`src/rtl/step_phase_mon.sv`:
```
// Receive-side monitor for the four-phase one-hot step strobes. It acquires lock on a clean
// 1->2->3->4 rotation, then drives per-stage enables and tracks rounds and protocol errors.
module step_phase_mon #(
  parameter int LOCK_CYCLES = 4,
  parameter int CNT_W       = 16
) (
  input  logic             clk,
  input  logic             rst_n,
  input  logic             step1,
  input  logic             step2,
  input  logic             step3,
  input  logic             step4,
  input  logic             err_clr,
  output logic             locked,
  output logic             fetch_en,
  output logic             decode_en,
  output logic             exec_en,
  output logic             wb_en,
  output logic [1:0]       phase,
  output logic             err_sticky,
  output logic [CNT_W-1:0] err_cnt,
  output logic [CNT_W-1:0] round_cnt
);

  localparam int GOOD_W = $clog2(LOCK_CYCLES + 1);

  typedef enum logic [1:0] {
    HUNT = 2'd0,
    ACQ  = 2'd1,
    LOCK = 2'd2
  } state_t;

  state_t             r_state;
  logic [GOOD_W-1:0]  r_good;
  logic               r_locked;
  logic [3:0]         r_en;
  logic [1:0]         r_phase;
  logic               r_err_sticky;
  logic [CNT_W-1:0]   r_err_cnt;
  logic [CNT_W-1:0]   r_round_cnt;

  logic [3:0]         w_steps;
  logic               w_valid;
  logic [1:0]         w_idx;
  logic [1:0]         w_exp;
  logic               w_in_order;
  logic               w_err_evt;

  assign w_steps = {step4, step3, step2, step1};
  assign w_valid = (w_steps != 4'd0) && ((w_steps & (w_steps - 4'd1)) == 4'd0);
  assign w_exp   = r_phase + 2'd1;

  // NOTE: every variable assigned in always_comb gets a default first, so no latch is inferred.
  always_comb begin
    w_idx = 2'd0;
    case (w_steps)
      4'b0010: w_idx = 2'd1;
      4'b0100: w_idx = 2'd2;
      4'b1000: w_idx = 2'd3;
      default: w_idx = 2'd0;
    endcase
  end

  assign w_in_order = w_valid && (w_idx == w_exp);
  // Anything short of the next in-order phase while locked is a protocol violation.
  assign w_err_evt  = (r_state == LOCK) && !w_in_order;

  // NOTE: sequential state uses non-blocking assignments so every register samples pre-edge values.
  always_ff @(posedge clk or negedge rst_n) begin
    if (!rst_n) begin
      r_state      <= HUNT;
      r_good       <= '0;
      r_locked     <= 1'b0;
      r_en         <= 4'd0;
      r_phase      <= 2'd0;
      r_err_sticky <= 1'b0;
      r_err_cnt    <= '0;
      r_round_cnt  <= '0;
    end else begin
      r_en <= 4'd0;
      if (w_valid) r_phase <= w_idx;

      case (r_state)
        HUNT: begin
          if (w_valid) begin
            r_state <= ACQ;
            r_good  <= GOOD_W'(1);
          end
        end
        ACQ: begin
          if (w_in_order) begin
            r_good <= r_good + GOOD_W'(1);
            if (r_good == GOOD_W'(LOCK_CYCLES - 1)) begin
              r_state  <= LOCK;
              r_locked <= 1'b1;
            end
          end else begin
            r_state <= HUNT;
            r_good  <= '0;
          end
        end
        LOCK: begin
          if (w_in_order) begin
            r_en <= 4'd1 << w_idx;
            if (w_idx == 2'd3) r_round_cnt <= r_round_cnt + CNT_W'(1);
          end else begin
            r_state  <= HUNT;
            r_good   <= '0;
            r_locked <= 1'b0;
          end
        end
        default: begin
          r_state  <= HUNT;
          r_good   <= '0;
          r_locked <= 1'b0;
        end
      endcase

      // A violation coinciding with err_clr is counted on top of the clear.
      if (w_err_evt) begin
        r_err_sticky <= 1'b1;
        if (err_clr)              r_err_cnt <= CNT_W'(1);
        else if (r_err_cnt != '1) r_err_cnt <= r_err_cnt + CNT_W'(1);
      end else if (err_clr) begin
        r_err_sticky <= 1'b0;
        r_err_cnt    <= '0;
      end
    end
  end

  assign locked     = r_locked;
  assign fetch_en   = r_en[0];
  assign decode_en  = r_en[1];
  assign exec_en    = r_en[2];
  assign wb_en      = r_en[3];
  assign phase      = r_phase;
  assign err_sticky = r_err_sticky;
  assign err_cnt    = r_err_cnt;
  assign round_cnt  = r_round_cnt;

endmodule
```
`config.mk`:
```
export PLATFORM = asap7
export DESIGN_NAME = step_phase_mon
export DESIGN_NICKNAME = d
export VERILOG_FILES = /design/src/rtl/step_phase_mon.sv
export SDC_FILE = /design/constraint.sdc
export NUM_CORES = 1
export LEC_CHECK = 0
export BUFFER_PORTS_ARGS = -buffer_cell BUFx2_ASAP7_75t_R
export CORE_ASPECT_RATIO = 0.6
export CORE_MARGIN = 3
export CORE_UTILIZATION = 53
export CORNER = BC
export CTS_BUF_LIST = BUFx8_ASAP7_75t_R
export CTS_CLUSTER_DIAMETER = 50
export DETAILED_ROUTE_END_ITERATION = 8
export PLACE_DENSITY = 0.83
export SETUP_SLACK_MARGIN = 5.0
export SLEW_MARGIN = 20
export SYNTH_ARGS = -nofsm -noshare
export SYNTH_HDL_FRONTEND = slang
export SYNTH_SLANG_ARGS = --single-unit
```
`constraint.sdc`:
```
# times in ps, capacitances in fF
create_clock -name clk -period 220 [get_ports clk]
set_input_delay 44 -clock clk [delete_from_list [all_inputs] [get_ports clk]]
set_output_delay 44 -clock clk [all_outputs]
set_load 1 [all_outputs]
```
# Word level (Yosys, flattened, before mapping)
# Index checks and enable logic that the tools add are counted.
# totals
register_bits	45
out_inout_bits	40
elab_cells	66
# op_classes
n_addsub	5
eq_ne	14
n_shift	1
muxes	22
bitwise	2
n_reduce_logical	14
# op_table
cell	count
$mux W16	4
$add A16 B1 Y16 const B	2
$ne A16 B16 Y1 const B	1
$pmux W2 S3	2
$mux W3	3
$pmux W3 S3	1
$mux W2	4
$mux W4	2
$ne A2 B2 Y1 const B	4
$reduce_and A3 Y1	2
$mux W1	5
$and A4 B4 Y4	1
$eq A2 B2 Y1 const B	2
$eq A4 B2 Y1 const B	1
$eq A4 B3 Y1 const B	1
$eq A4 B4 Y1 const B	1
$logic_not A4 Y1	1
$reduce_and A2 Y1	2
$reduce_and A4 Y1	1
$reduce_bool A2 Y1	2
$reduce_bool A4 Y1	1
$shl A1 B2 Y4 const A	1
$sub A4 B1 Y4 const B	1
$add A3 B1 Y3 const B	1
other kinds (10)	12

# Longest topological paths before layout
# logic_depth
ltp_word	9
depth_mapped	9
ltp_nobuf	6

# Worst setup path before layout
# OpenSTA, ideal clock, no wires.
# synth_timing
path_kind	reg-to-reg
start	reg r_round_cnt[1], in the netlist round_cnt[1]
end	reg r_round_cnt[15], in the netlist round_cnt[15]
setup_time_ps	15.2
arrival_time_ps	230.5
setup_slack_ps	-25.7
stages_incl_launch_ff	7
period_less_slack_ps	245.7
path_cell_list	DFFASRHQNx1 OR4x2 OR4x2 OR4x1 OR4x1 OR4x1 XNOR2x1
# synth_between
elab_chain_cells	1
# synth_rtl
element	line	source
start, declared	40	logic [CNT_W-1:0] r_round_cnt;
start signal, assigned	105	if (w_idx == 2'd3) r_round_cnt <= r_round_cnt + CNT_W'(1);
$add A16 B1 Y16	105	
# No other way between the ends.
# A chain may end at the register's enable or synchronous reset.

# Worst setup path in the final report
# Same ends and word-level chain as after synthesis.

==> summary.md <==
| Metric | Value |
|---|---|
| Run status | finished with violations |
| Failing checks | setup timing |
| Critical path endpoint category | flip-flop |
| Leading area contributor after synthesis | DFFASRHQNx1 |
| Post-synth top cells | INVx1 (54), DFFASRHQNx1 (45), NOR2x1 (22) |
| GRT Total Usage | roughly 4.8% |
| Die ar. | roughly 210 µm² |
| Ant diodes | 0 |
| Post-synth ARST share | 100% |
| Clk_skew | 2.51 ps |
| # DRC | 0 |
| PortBufs | 46 |
| Max-slew violations | 0 |
| Seq/Total Area, Yosys | between 40% and 50% |
| FMAX | between 4000 and 5000 MHz |
| Max stage delay cell, worst path | DFFASRHQNx1 |
| Area delta synth->final | 30.9% |
| Pin count of the biggest net entering global routing | between 40 and 50 |
| DR WL/cell | a little under 2 µm |
| Htree depth | 2 |
| CP delay by family, top | simple AND/OR/NAND/NOR gates |
| Crit-path max FO | 3 |
| CP Launch Type | flip-flop |
| Antenna viol nets, final | 0 |
| Longest Clk Path Bufs | 2 |
| Top cell type's share of synthesized area | a little under half |
| Hold crit path type | in -> reg |
| Die X | about 17 µm |
| Placed Area | 47.2 µm² |
| Max-Cap Viols | 0 |
| CTS tree | built |
| Placeable Area | approximately 67 µm² |
| Vias | 3032 |
| Leak pwr | about 30 nW |
| Worst setup slack after layout | -6.87 ps |
| Largest stage delay on the critical path | 44 ps |
| Total gr overflow | 0 |
| Fill count | between 300 and 400 |
| First-pass GRT wire length | roughly 1.3 mm |
| Final nets | a little over 400 |
| Max-slew headroom at the worst pin | a little over half |
| CP Class | reg -> reg |
| Final std cells w/o fill | 455 |
| Final min period | approximately 230 ps |
| Synth Instances | between 200 and 300 |
| Mapped cell area | about 38 µm² |
| Worst-Skew Late Latency | 38 ps |
| Tcrit/Tclk final | 103% |
| Starting density of the core | 56.0% |
| Worst Tran Pin Value | between 150 and 200 ps |
| Largest cells by area after synthesis | DFFASRHQNx1 (45%), INVx1 (6.3%), NOR2x1 (5.1%), OR4x1 (4.3%), XNOR2x2 (4.3%) |
| Vias per cell | about 6.7 |
| Final hold violation count | 0 |
| Crit path buf inv count | 0 |
| Vias in the first global route | 2650 |
| Design area | between 40 and 50 µm² |
| Setup Viol. Count Final | 4 |
| Clk slew on worst S/H paths | approximately 14 ps |
| Top Ports | 47 |
| Routed wire length | between 800 and 900 µm |
| Worst path most repeated cell | OR4x1 |
| Total CTS buffers | 5 |
| Placed Cells | 440 |
| WP data required | 244 ps |
| Placement Rows | 23 |
| Clock sink count | between 40 and 50 |
| Worst-path cell chain | OR4x2 -> OR4x2 -> OR4x1 -> OR4x1 -> OR4x1 -> XNOR2x1 |
| Ys flop type | DFFASRHQNx1 |
| RSZ-0062 raised after global routing | yes |
| Detailed Routing Iterations Pass 1 | 4 |
| HPWL Detailed | between 600 and 700 µm |
| First DRT Iteration DRCs | 58 |
| Share of layout cells above drive strength 1 | 39.4% |
| Most instantiated library cell after synthesis | INVx1 |
| Routability cong. | ~0.55 |
| Flip-flop and latch count after synthesis | 45 |
| Root Driver | BUFx8 |
| Peak supply drop | roughly 7300 µV |
| Syn avg cell area | roughly 0.14 µm² |
| Die Y | 12.5 µm |
| PwrDens | a little over 10000 nW/µm² |
| Critical Path AT | around 250 ps |
| Synthesis warning total | 1 |
| Synth cell types | 31 |
[cells in the final DEF, fill, tap and decap left out, types with 2 or more instances in the layout]
cell type,instances
NOR2x2,2
AO221x1,2
AND4x1,5
AND5x1,2
BUFx8,5
OA21x2,8
TIEHIx1,45
BUFx2,46
AOI211x1,2
OR4x2,8
OR4x1,15
OR3x2,2
XNOR2x1,4
AO21x2,3
AND2x2,11
AND3x1,6
AO32x1,10
OR3x1,14
NOR2x1,20
DFFASRHQNx1,45
OR2x2,3
OAI21x1,5
BUFx3,47
INVx2,2
AOI21x1,2
INVx1,52
NAND2x1,4
AO21x1,10
OA211x2,5
OR3x4,3
OR5x1,3
XNOR2x2,10
[layer usage]
layer	track usage, %	up-vias	routed length, µm
M7	0	-	0
M6	0	0	0
M4	2.53	29	131
M2	10.7	1617	317
M3	8.82	238	400
M5	1.23	0	37
M1	-	1148	-
[worst reg2reg max path, delay by kind of cell (launching register included)]
kind,cells,stage delay (ps)
and+or+nand+nor,5,159
DFF,1,44
xor gates and xnor gates,1,10
[worst paths after layout]
path / startpoint / cells after the start / slack (ps) / end
min reg2reg: round_cnt[15] / 2 / 43 / round_cnt[15]
max in group asynchronous: rst_n / 1 / 158 / phase[0]
max reg2reg: round_cnt[1] / 6 / -7 / round_cnt[15]
min: step3 / 2 / 22 / r_en[2]
max: round_cnt[1] / 6 / -7 / round_cnt[15]
min in group asynchronous: rst_n / 1 / 29 / err_cnt[9]
[per-stage QoR]
step                worst slack (ps)  hold slack [ps]  TNS (ps)  total power [mW]  util, %
finish                         -6.87             22.2     -17.6             0.497     73.3
global route                   -11.8             22.6     -36.8             0.511     73.3
CTS                            -6.62             21.4     -16.6             0.498     72.2
detailed placement             -10.6             42.3     -97.7             0.274     70.3
global placement               -7.70             42.2     -54.3             0.273     70.3
floorplan                      -23.6             27.1     -69.4             0.255        -
[registers in the layout, indices dropped and copies added (netlist names)]
signal      flops
err_cnt        16
round_cnt      16
r_en            4
r_good          3
phase           2
r_state         2
err_sticky      1
locked          1
[area by class of cell]
type / count / area (µm²) / area share (%)
Tie cell: 45 / 1.97 / 4.00
Sequential cell: 45 / 17.1 / 34.7
Clock buffer: 5 / 0.875 / 1.78
Inverter: 54 / 2.39 / 4.87
Timing Repair Buffer: 95 / 7.73 / 15.7
Multi-Input combinational cell: 162 / 17.5 / 35.7
Clock inverter: 3 / 0.262 / 0.534
Tap cell: 46 / 1.34 / 2.73
[cell families (layout without fill, tap and decap cells)]
group / Yosys count / count (layout) / share of synthesized area [%]
AOI/OAI and AO/OA: 47 / 48 / 13.9
xor gates and xnor gates: 14 / 14 / 6.13
DFF: 45 / 45 / 45.4
and+or+nand+nor: 99 / 100 / 25.3
other: 1 / 45 / 0.116
buffers and inverters: 68 / 157 / 9.12
[where the power goes]
part / switching [mW] / internal, mW
combinational: 0.0440 / 0.0306
clock: 0.113 / 0.112
sequential: 0.00456 / 0.192
total: 0.162 / 0.335
[timing repair]
item                                    4_1_cts  5_1_grt
cloned                                        0        2
hold buffers                                  0        0
pin swaps                                     7       14
gates resized for setup                       0        7
setup buffers                                 1        4
endpoints found under the hold margin         0        0
endpoints found under the setup margin        7       19
(Power assumes the default switching activity.)
